File: src/rtl/timestamp_pkg.sv
// Shared definitions for the timestamp capture block: width helpers, default
// sizes and the legal parameter ranges.
package timestamp_pkg;

  localparam int TS_WIDTH_DEFAULT  = 24;
  localparam int TS_NUM_CH_DEFAULT = 4;

  function automatic int clog2(input int n);
    int r;
    r = 0;
    while ((1 << r) < n) r++;
    return r;
  endfunction

  // Index width that never collapses to zero bits, even for a single channel.
  function automatic int ch_width(input int num_ch);
    return (clog2(num_ch) < 1) ? 1 : clog2(num_ch);
  endfunction

  function automatic bit params_ok(input int width, input int prescale,
                                   input int num_ch, input int saturate);
    return (width >= 2) && (width <= 48) && (prescale >= 1) &&
           (num_ch >= 1) && (num_ch <= 16) && ((saturate == 0) || (saturate == 1));
  endfunction

endpackage

File: src/rtl/ts_rr_arbiter.sv
// Combinational round-robin pick: first set request strictly after ptr,
// wrapping around, so the last winner has the lowest priority next time.
module ts_rr_arbiter
  import timestamp_pkg::*;
#(
  parameter int NUM_CH = TS_NUM_CH_DEFAULT,
  parameter int CH_W   = ch_width(NUM_CH)
) (
  input  logic [NUM_CH-1:0] req,
  input  logic [CH_W-1:0]   ptr,
  output logic              gnt_valid,
  output logic [CH_W-1:0]   gnt_idx
);

  logic [CH_W-1:0] idx;

  always_comb begin
    gnt_valid = 1'b0;
    gnt_idx   = '0;
    idx       = '0;
    for (int i = 1; i <= NUM_CH; i++) begin
      idx = CH_W'((int'(ptr) + i) % NUM_CH);
      if (!gnt_valid && req[idx]) begin
        gnt_valid = 1'b1;
        gnt_idx   = idx;
      end
    end
  end

endmodule

File: src/rtl/timestamp_capture.sv
// Prescaled mission timestamp with preload and wrap/saturate, plus per-channel
// rising-edge capture delivered one at a time over a valid/ready port.
module timestamp_capture
  import timestamp_pkg::*;
#(
  parameter int WIDTH    = TS_WIDTH_DEFAULT,
  parameter int PRESCALE = 1,
  parameter int NUM_CH   = TS_NUM_CH_DEFAULT,
  parameter int SATURATE = 0,
  localparam int CH_W    = ch_width(NUM_CH)
) (
  input  logic              CLK,
  input  logic              RESET,
  input  logic              EN,
  input  logic              LOAD,
  input  logic [WIDTH-1:0]  LOAD_VAL,
  output logic [WIDTH-1:0]  TIMESTAMP,
  output logic              TICK,
  output logic              ROLLOVER,
  output logic              SAT,
  input  logic [NUM_CH-1:0] EVENT,
  output logic              CAP_VALID,
  input  logic              CAP_READY,
  output logic [CH_W-1:0]   CAP_CH,
  output logic [WIDTH-1:0]  CAP_TS,
  output logic [NUM_CH-1:0] OVF,
  input  logic [NUM_CH-1:0] CLR_OVF
);

  localparam int PW = ch_width(PRESCALE);
  localparam logic [PW-1:0] PRE_MAX = PW'(PRESCALE - 1);

  if (!params_ok(WIDTH, PRESCALE, NUM_CH, SATURATE)) begin : g_param_check
    $error("timestamp_capture: parameter out of range");
  end

  logic [PW-1:0]    pre, pre_next;
  logic [WIDTH-1:0] ts_next;
  logic             tick_next, roll_next;

  // CAP port: a capture transfers on any edge where CAP_VALID and CAP_READY are
  // both high; CAP_CH/CAP_TS hold steady while CAP_VALID is high and not taken.
  logic [NUM_CH-1:0] event_d, edges, pend, move_hit;
  logic [WIDTH-1:0]  cap_mem [NUM_CH];
  logic [CH_W-1:0]   rr_ptr, win;
  logic              win_valid, move;

  always_comb begin
    ts_next   = TIMESTAMP;
    pre_next  = pre;
    tick_next = 1'b0;
    roll_next = 1'b0;
    if (LOAD) begin
      ts_next  = LOAD_VAL;
      pre_next = '0;
    end else if (EN) begin
      if (pre == PRE_MAX) begin
        pre_next  = '0;
        tick_next = 1'b1;
        if (!(&TIMESTAMP)) begin
          ts_next = TIMESTAMP + WIDTH'(1);
        end else if (SATURATE == 0) begin
          ts_next   = '0;
          roll_next = 1'b1;
        end
      end else begin
        pre_next = pre + PW'(1);
      end
    end
  end

  assign edges = EVENT & ~event_d;
  assign move  = (!CAP_VALID || CAP_READY) && win_valid;

  always_comb begin
    move_hit = '0;
    for (int c = 0; c < NUM_CH; c++) move_hit[c] = move && (win == CH_W'(c));
  end

  ts_rr_arbiter #(.NUM_CH(NUM_CH), .CH_W(CH_W)) u_arb (
    .req       (pend),
    .ptr       (rr_ptr),
    .gnt_valid (win_valid),
    .gnt_idx   (win)
  );

  always_ff @(posedge CLK or posedge RESET) begin
    if (RESET) begin
      TIMESTAMP <= '0;
      pre       <= '0;
      TICK      <= 1'b0;
      ROLLOVER  <= 1'b0;
      SAT       <= 1'b0;
      event_d   <= '0;
      pend      <= '0;
      OVF       <= '0;
      CAP_VALID <= 1'b0;
      CAP_CH    <= '0;
      CAP_TS    <= '0;
      rr_ptr    <= CH_W'(NUM_CH - 1);
      for (int c = 0; c < NUM_CH; c++) cap_mem[c] <= '0;
    end else begin
      TIMESTAMP <= ts_next;
      pre       <= pre_next;
      TICK      <= tick_next;
      ROLLOVER  <= roll_next;
      SAT       <= (SATURATE != 0) && (&ts_next);
      event_d   <= EVENT;

      if (move) begin
        CAP_VALID <= 1'b1;
        CAP_CH    <= win;
        CAP_TS    <= cap_mem[win];
        rr_ptr    <= win;
      end else if (CAP_READY) begin
        CAP_VALID <= 1'b0;
      end

      // A slot being emptied this edge may take a fresh capture; otherwise the
      // first captured value is kept and the channel is flagged.
      for (int c = 0; c < NUM_CH; c++) begin
        if (edges[c] && (!pend[c] || move_hit[c])) begin
          cap_mem[c] <= TIMESTAMP;
          pend[c]    <= 1'b1;
        end else if (move_hit[c]) begin
          pend[c] <= 1'b0;
        end
        if (edges[c] && pend[c] && !move_hit[c]) OVF[c] <= 1'b1;
        else if (CLR_OVF[c])                     OVF[c] <= 1'b0;
      end
    end
  end

endmodule

File: config.mk
export PLATFORM = ihp-sg13g2
export DESIGN_NAME = timestamp_capture
export DESIGN_NICKNAME = d
export VERILOG_FILES = /design/src/rtl/timestamp_pkg.sv /design/src/rtl/ts_rr_arbiter.sv /design/src/rtl/timestamp_capture.sv
export SDC_FILE = /design/constraint.sdc
export NUM_CORES = 1
export LEC_CHECK = 0
export BUFFER_PORTS_ARGS = -buffer_cell sg13g2_buf_2
export CAP_MARGIN = 20
export CORE_ASPECT_RATIO = 2
export CORE_UTILIZATION = 52
export DETAILED_ROUTE_END_ITERATION = 7
export PLACE_DENSITY = 0.88
export SYNTH_ARGS = -nofsm -noshare
export SYNTH_HDL_FRONTEND = slang
export SYNTH_SLANG_ARGS = --single-unit
File: constraint.sdc
create_clock -name CLK -period 3.65 [get_ports CLK]
set_input_delay 0.73 -clock CLK [delete_from_list [all_inputs] [get_ports CLK]]
set_output_delay 0.73 -clock CLK [all_outputs]
set_load 0.1 [all_outputs]
==> results of run 1 <==
layer usage:
metal   vias to the layer above  track usage [%]
Metal1                     2564                -
Metal2                     2491             25.3
Metal3                      132             12.2
Metal4                        0            0.329
Metal5                        -                0
cell type report:
class	instances	area [sq um]	share of cell area, %
clock buffer	49	1500	9.52
clock inverter	3	16.3	0.103
inverter	6	34.5	0.218
multi-input combinational	395	4900	31.0
sequential	163	7990	50.6
tie	1	7.26	0.0460
timing repair buffer	162	1340	8.51
synth_stat cells:
cell and number:
mux2_1 145, nor2b_1 3, nand2b_1 12, dfrbpq_1 163, xor2_1 14, nand3_1 6
and2_1 4, or2_1 1, nand4_1 3, nor2_1 78, buf_1 37, buf_16 2
nor3_2 1, o21ai_1 33, nand2_1 38, or3_1 2, xnor2_1 10, inv_1 6
tielo 1, nor3_1 26, nand2b_2 1, buf_4 7, nor4_1 2, and4_1 6
a21oi_1 5, and3_1 4, buf_8 7, buf_2 9, a221oi_1 1
cell usage in the layout, fill, tap and decap left out, drive strengths merged, types with 3 or more instances in the layout:
| master | instances |
|---|---|
| xnor2 | 10 |
| o21ai | 33 |
| dfrbpq | 163 |
| buf | 211 |
| nor3 | 27 |
| nor2b | 3 |
| and2 | 4 |
| and4 | 6 |
| xor2 | 14 |
| nand2 | 38 |
| nand2b | 13 |
| mux2 | 145 |
| nand3 | 6 |
| inv | 9 |
| and3 | 4 |
| nor2 | 78 |
| a21oi | 5 |
| nand4 | 3 |
cell families (layout without fill, tap and decap cells):
logic type	after synthesis	after routing	share of synthesized area, %
AOI/OAI and AO/OA	39	39	2.64
xor gates and xnor gates	24	24	2.56
buffers and inverters	68	220	5.43
DFF	163	163	58.6
muxes	145	145	19.3
and+or+nand+nor	187	187	11.5
other	1	1	0.0532
worst paths after layout:
check	slack, ns	start	cells after the start	endpoint
max	1.22	pend[2]	10	CAP_TS[13]
min	0.29	OVF[0]	2	OVF[0]
max reg2reg	1.22	pend[2]	10	CAP_TS[13]
min reg2reg	0.29	OVF[0]	2	OVF[0]
max in group asynchronous	1.99	RESET	6	TIMESTAMP[7]
min in group asynchronous	0.65	RESET	2	cap_mem[19]
where the power goes:
part	internal (uW)	total (uW)	switching [uW]
Combinational	981	2350	1370
Sequential	3400	3710	307
Clock	1300	1880	577
Total	5680	7940	2260
sequential cells by signal, summed over array words and instances, names as in the netlist:
name	count
CAP_VALID	1
event_d	4
CAP_CH	2
OVF	4
TIMESTAMP	24
CAP_TS	24
pend	4
ROLLOVER	1
cap_mem	96
rr_ptr	2
TICK	1
per-stage QoR:
| stage | total power (uW) | area [sq um] | hold WS, ns |
|---|---|---|---|
| 4_1_cts | 7950 | 15800 | 0.292 |
| 3_5_place_dp | 6030 | 14300 | 0.280 |
| 6_report | 7940 | 15800 | 0.289 |
| 2_1_floorplan | 5560 | 13600 | 0.250 |
| 5_1_grt | 8220 | 15800 | 0.310 |
| 3_3_place_gp | 5920 | 14300 | 0.256 |
worst reg2reg max path, delay by kind of cell (launching register included):
kind	cells	stage delay, ns
buf+inv	4	1.12
simple gates	4	0.59
compound gates	1	0.14
mux	1	0.19
flops	1	0.23
==> results.ini, run 1 <==
[status]
status=complete, but fails checks
violations=fanout limit

[grt]
grt_max_degree=17
track_usage_pct=9.12
gr-total-overflow=0
grt_pass1_vias=5422
antenna_found_initial=0
grt_pass1_wl_um=40100

[drt]
drtAntennaViolNets=0
wl_metal4_um=932
post_drt_wl_per_cell_um=33.2
metal3WireLength_um=9950
wl_metal2_um=14900
first_iter_violations=355
wl_um=25800
top_layer_used=Metal4
routed-via-count=5187
drc_errors=0
vias_per_cell=6.66
drt_pass1_iterations=4

[worst_setup_path]
cp_data_arrival_time_ns=2.63
cp-end-kind=flop
cp_slowest_stage_delay_ns=0.31
crit_top_cell=buf_1
critPathKind=reg2reg
critPathTopFamily=buffers and inverters
critPathLaunchType=flop
crit_buf_inv=4
slowest_stage=nor3_2
crit_chain=nand2b_1, a21oi_1, nor3_2, buf_1, buf_1, buf_1, buf_1, mux2_1, nor2_1, nor3_1
path_max_fanout=8
required_ns=3.86

[placement]
place_inst=727
port_buffers=93
dp_slack_ns=1.23
gp_congestion=0.509
dpl.hpwl_um=18800

[logic_synthesis]
synth_area_sq_mm=0.0136
yosysSeqAreaShare_pct=58.6
synth_cell_types=29
yosysWarnings=1
syn-instance-count=627
synth_top_area_share_pct=58.6
yosys-top-cells-area=dfrbpq_1, mux2_1, nor2_1
synth.avg_cell_area_sq_um=21.7
syn_nets=664
yosysTopAreaCell=dfrbpq_1
ys_ff_latch=163

[floorplanning]
core.rowCount=60
initial_utilization_pct=52.8
ios=95
die_area_sq_mm=0.0395
die_h_um=264
core-area_sq_mm=0.0258
taps=0
fp.dieW_um=149

[timing]
fin_skew_ns=0.00915
drv_fanout=1
finalHoldViolations=0
fin_setup_tns_ns=0
fmax_mhz=412
maxSlewHeadroom_pct=79.4
slew_viol_final=0
setup_slack_ns=1.22
setup_violations=0
worstMarginPinSlew_ns=0.516
final.min_clock_period_ns=2.43
rsz0062_at_grt=no
timing.final.crit_share_pct=66.5

[clocking]
cts_buffer_depth=3
insertion_delay_ns=0.37
holdBufCountCts=0
cts_buffers=49
cts_tree=built
cts-resized-gates=0
cts.sinks=163
cts_root_buf=buf_8
cts_max_level=5
postCtsSetupBuffers=0
clkTransAtPathRegs_ns=0.03

[finish]
nNetsFinal=815
drive_gt1_share_pct=18.6
area_growth_pct=15.8
fillers=1198
diodes=0
fin_util_pct=61.2
stdcell_count=779

[power]
power.density_mw_per_mm2=503
p_leak_uw=0.758
ir_worst_vdd_uv=5690

[run]
drv_cap=0

[hold_path]
hp-class=reg2reg

(Power assumes the default switching activity.)
==> run 2: changes to the inputs <==
--- a/config.mk
+++ b/config.mk
@@ -8,7 +8,7 @@
 export BUFFER_PORTS_ARGS = -buffer_cell sg13g2_buf_2
 export CAP_MARGIN = 20
 export CORE_ASPECT_RATIO = 2
-export CORE_UTILIZATION = 52
+export CORE_UTILIZATION = 55
 export DETAILED_ROUTE_END_ITERATION = 7
 export PLACE_DENSITY = 0.88
 export SYNTH_ARGS = -nofsm -noshare
==> constraint.sdc (replaced) <==
create_clock -name CLK -period 2.28 [get_ports CLK]
set_input_delay 0.456 -clock CLK [delete_from_list [all_inputs] [get_ports CLK]]
set_output_delay 0.456 -clock CLK [all_outputs]
set_load 0.1 [all_outputs]
==> results.ini, run 2 (synthesis results as in run 1) <==
[worst_setup_path]
reg2regPathDepth=8
critPathLaunchType=flop
r2r-start=pend[1]
crit_end=cap_mem[55]
cp_slowest_stage_delay_ns=0.39
crit_chain=nand2b_1, a21oi_1, nor3_2, buf_1, o21ai_1, nand2b_1, buf_1, mux2_1
critPathKind=reg2reg
r2r_setup_slack_ns=0.32
cp_data_arrival_time_ns=2.21
critPathLaunch=pend[1]
timing.rr.end=cap_mem[55]
cp-end-kind=flop
path_max_fanout=8
slowest_stage=nand2b_1
required_ns=2.53

[timing]
fin_skew_ns=0.00822
finalHoldViolations=0
rsz0062_at_grt=no
fin_setup_tns_ns=0
timing.final.crit_share_pct=86.2
fmax_mhz=509
drv_fanout=1
setup_violations=0
worstMarginPinSlew_ns=0.572
final.min_clock_period_ns=1.96
maxSlewHeadroom_pct=77.2
slew_viol_final=0

[placement]
place_inst=743
gp_congestion=0.530
place_area_sq_mm=0.0144
port_buffers=93
dpl.hpwl_um=19300

[finish]
stdcell_count=795
nNetsFinal=831
diodes=0
largest_reg_flops=96
stdcell_area_sq_mm=0.0159
largestRegisters=cap_mem: 96 flops, CAP_TS: 24 flops, TIMESTAMP: 24 flops
area_growth_pct=16.9
regMostFlops=cap_mem
drive_gt1_share_pct=18.5
final_common_cell=dfrbpq_1
fin_util_pct=65.5
layout_common_cells=dfrbpq_1, mux2_1, buf_2

[grt]
antenna_found_initial=0
grt_max_degree=17
grt_pass1_wl_um=41900
track_usage_pct=10.0
gr-total-overflow=0
grt_pass1_vias=5568

[clocking]
cts_buffers=49
cts_max_level=5
cts_buffer_depth=3
cts_tree=built
cts.sinks=163
cts_root_buf=buf_8
clkTransAtPathRegs_ns=0.03
cts-resized-gates=0
postCtsSetupBuffers=0
holdBufCountCts=0
insertion_delay_ns=0.37

[drt]
drtAntennaViolNets=0
wl_um=27200
first_iter_violations=395
vias_per_cell=6.74
post_drt_wl_per_cell_um=34.2
drt_pass1_iterations=5
routed-via-count=5355
drc_errors=0

[hold_path]
hp-class=in2reg

[floorplanning]
core.rowCount=58
die_h_um=258
initial_utilization_pct=56.1
fp.dieW_um=146
ios=95
core-area_sq_mm=0.0243
die_area_sq_mm=0.0377
taps=0

[status]
violations=fanout limit
status=complete, but fails checks

[power]
power_uw=12800
p_sw_share_pct=28.7
clkPwrFrac_pct=23.6
power_switching_uw=3670
ir_worst_vdd_uv=8620
power.density_mw_per_mm2=804
p_leak_uw=0.653
pwr-share-comb_pct=30.1
power_frac_seq_pct=46.3
p_int_uw=9130

[run]
drv_cap=0

## run 2: cell count changes in the layout (fill, tap and decap cells not counted)
cell,previous run,this run
buf_1,69,83
buf_4,0,1
buf_8,33,34
## run 2: metrics by stage
step	setup slack (ns)	hold WS [ns]
6_report	0.315	0.181
5_1_grt	0.140	0.149
4_1_cts	0.317	0.158
3_5_place_dp	0.214	0.281
3_3_place_gp	0.306	0.269
2_1_floorplan	0.203	0.250
## run 2: worst min-delay path by stage
stage | from | end | slack, ns | cells past startpoint
2_1_floorplan | event_d[2] | pend[2] | 0.25 | 1
3_3_place_gp | event_d[2] | pend[2] | 0.27 | 1
3_5_place_dp | event_d[2] | pend[2] | 0.28 | 1
4_1_cts | EVENT[0] | event_d[0] | 0.16 | 1
5_1_grt | EVENT[0] | event_d[0] | 0.15 | 1
6_report | EVENT[1] | event_d[1] | 0.18 | 1
## run 2: layout make-up
cell class / count / area (sq um)
inverter: 6 / 34.5
multi-input combinational: 395 / 4900
clock buffer: 49 / 1500
clock inverter: 3 / 16.3
fill: 1091 / 8380
sequential: 163 / 7990
tie: 1 / 7.26
timing repair buffer: 178 / 1480
## run 2: layer usage
| layer | wire [um] | vias to the layer above | share of wire (%) | GRT usage (%) |
|---|---|---|---|---|
| Metal1 | - | 2599 | - | - |
| Metal5 | 0 | - | 0 | 0 |
| Metal2 | 15800 | 2554 | 58 | 29.5 |
| Metal4 | 1480 | 0 | 5.4 | 0.466 |
| Metal3 | 9930 | 202 | 37 | 12.4 |
## run 2: power by group through the flow
stage / clock network (uW) / registers, uW / logic [uW]
4_1_cts: 3020 / 5930 / 3850
2_1_floorplan: 0 / 6750 / 2150
3_3_place_gp: 0 / 5870 / 3670
3_5_place_dp: 0 / 5930 / 3760
6_report: 3020 / 5930 / 3850
5_1_grt: 3150 / 6020 / 4080
## run 2: critical path, delay by kind of cell, from the launching register on
kind / cells / cell delay [ns]
buffers and inverters: 2 / 0.43
multiplexers: 1 / 0.17
AND/OR/NAND/NOR: 3 / 0.59
flip-flops: 1 / 0.24
AO/OA/AOI/OAI: 2 / 0.40
==> run 3: changes to the inputs <==
--- a/config.mk
+++ b/config.mk
@@ -8,9 +8,11 @@
 export BUFFER_PORTS_ARGS = -buffer_cell sg13g2_buf_2
 export CAP_MARGIN = 20
 export CORE_ASPECT_RATIO = 2
+export CORE_MARGIN = 25
 export CORE_UTILIZATION = 55
 export DETAILED_ROUTE_END_ITERATION = 7
 export PLACE_DENSITY = 0.88
+export SLEW_MARGIN = 20
 export SYNTH_ARGS = -nofsm -noshare
 export SYNTH_HDL_FRONTEND = slang
 export SYNTH_SLANG_ARGS = --single-unit
==> results.ini, run 3 (synthesis results as in run 1) <==
[timing]
setup_violations=0
timing.final.crit_share_pct=88.9
worstMarginPinSlew_ns=0.427
rsz0062_at_grt=no
final.min_clock_period_ns=2.03
slew_viol_final=0
hold_slack_ns=0.180
fin_setup_tns_ns=0
finalHoldViolations=0
maxSlewHeadroom_pct=83.0
fmax_mhz=493
drv_fanout=1
fin_skew_ns=0.00987

[finish]
stdcell_count=794
nNetsFinal=830
area_growth_pct=16.8
diodes=0
regMostFlops=cap_mem
largest_reg_flops=96
regArea_sq_mm=0.00799
final_common_cell=dfrbpq_1
multi_input_area_sq_mm=0.00490
fillers=1063
largestRegisters=cap_mem: 96 flops, CAP_TS: 24 flops, TIMESTAMP: 24 flops
layout_common_cells=dfrbpq_1, mux2_1, buf_2
drive_gt1_share_pct=19.0

[clocking]
cts_max_level=5
insertion_delay_ns=0.37
cts_buffers=49
cts-resized-gates=0
cts_buffer_depth=3
postCtsSetupBuffers=0
cts.sinks=163
cts_tree=built
cts_root_buf=buf_8
clkTransAtPathRegs_ns=0.03
holdBufCountCts=0

[drt]
first_iter_violations=406
post_drt_wl_per_cell_um=35.7
drt_pass1_iterations=4
drc_errors=0
drtAntennaViolNets=0
routed-via-count=5516
vias_per_cell=6.95
wl_um=28400

[worst_setup_path]
cp-end-kind=flop
cp_slowest_stage_delay_ns=0.34
required_ns=2.53
slowest_stage=a221oi_1
critPathLaunchType=flop
crit_chain=a21oi_1, a221oi_1, nand2_1, o21ai_1, nand2b_2, buf_1, mux2_1
path_max_fanout=8
crit_buf_inv=1
cp_data_arrival_time_ns=2.27
r2r_setup_slack_ns=0.25
critPathTopFamily=compound AO/OA/AOI/OAI gates
critPathKind=reg2reg

[power]
ir_worst_vdd_uv=6470
clkPwrFrac_pct=23.6
power.density_mw_per_mm2=804
p_leak_uw=0.660
pwr-share-comb_pct=30.1
p_sw_share_pct=28.7
p_int_uw=9120
power_switching_uw=3680
power_frac_seq_pct=46.3

[floorplanning]
fp.dieW_um=161
taps=0
die_area_sq_mm=0.0440
die_h_um=273
ios=95
initial_utilization_pct=56.1
core.rowCount=58
core-area_sq_mm=0.0243

[placement]
gp_congestion=0.526
place_inst=742
dpl.hpwl_um=19900
port_buffers=93

[grt]
track_usage_pct=8.82
grt_pass1_vias=5530
antenna_found_initial=0
gr-total-overflow=0
grt_pass1_wl_um=42600
grt_max_degree=17

[run]
drv_cap=0

[status]
violations=fanout limit
status=complete, but fails checks

[hold_path]
hp-class=in2reg

## run 3: changes by cell type in the layout (fill, tap and decap cells not counted)
cell	before	now
buf_2	93	98
buf_1	83	78
buf_8	34	33
## run 3: power by group through the flow
| stage | clock (uW) | combinational, uW | sequential [uW] |
|---|---|---|---|
| 6_report | 3020 | 3850 | 5930 |
| 5_1_grt | 3150 | 4070 | 6020 |
| 4_1_cts | 3030 | 3850 | 5920 |
| 3_5_place_dp | 0 | 3760 | 5920 |
| 3_3_place_gp | 0 | 3660 | 5860 |
| 2_1_floorplan | 0 | 2150 | 6750 |
## run 3: cell type report
| cell class | instances | share of cell area (%) |
|---|---|---|
| clock buffer | 49 | 9.45 |
| clock inverter | 3 | 0.103 |
| inverter | 6 | 0.217 |
| multi-input combinational | 395 | 30.8 |
| sequential | 163 | 50.2 |
| tie | 1 | 0.0456 |
| timing repair buffer | 177 | 9.23 |
## run 3: worst paths after layout
path / startpoint / end / cells after the start
min in group asynchronous: RESET / TIMESTAMP[19] / 3
min: EVENT[1] / event_d[1] / 1
max reg2reg: pend[3] / cap_mem[8] / 7
min reg2reg: OVF[2] / OVF[2] / 2
max in group asynchronous: RESET / cap_mem[6] / 5
max: pend[3] / cap_mem[8] / 7
## run 3: stage by stage
stage | util (%) | setup slack [ns] | total power (uW) | area (sq um)
finish | 65.5 | 0.253 | 12800 | 15900
global route | 65.5 | 0.167 | 13200 | 15900
CTS | 65.5 | 0.340 | 12800 | 15900
detailed placement | 59.2 | 0.320 | 9680 | 14400
global placement | 59.2 | 0.365 | 9520 | 14400
floorplan | - | 0.203 | 8910 | 13600
## run 3: per-layer routing
layer	share of wire (%)	global-route usage [%]	wire length, um
Metal2	55	24.4	15600
Metal3	39	11.7	11100
Metal4	5.8	0.778	1660
Metal5	0	0	0
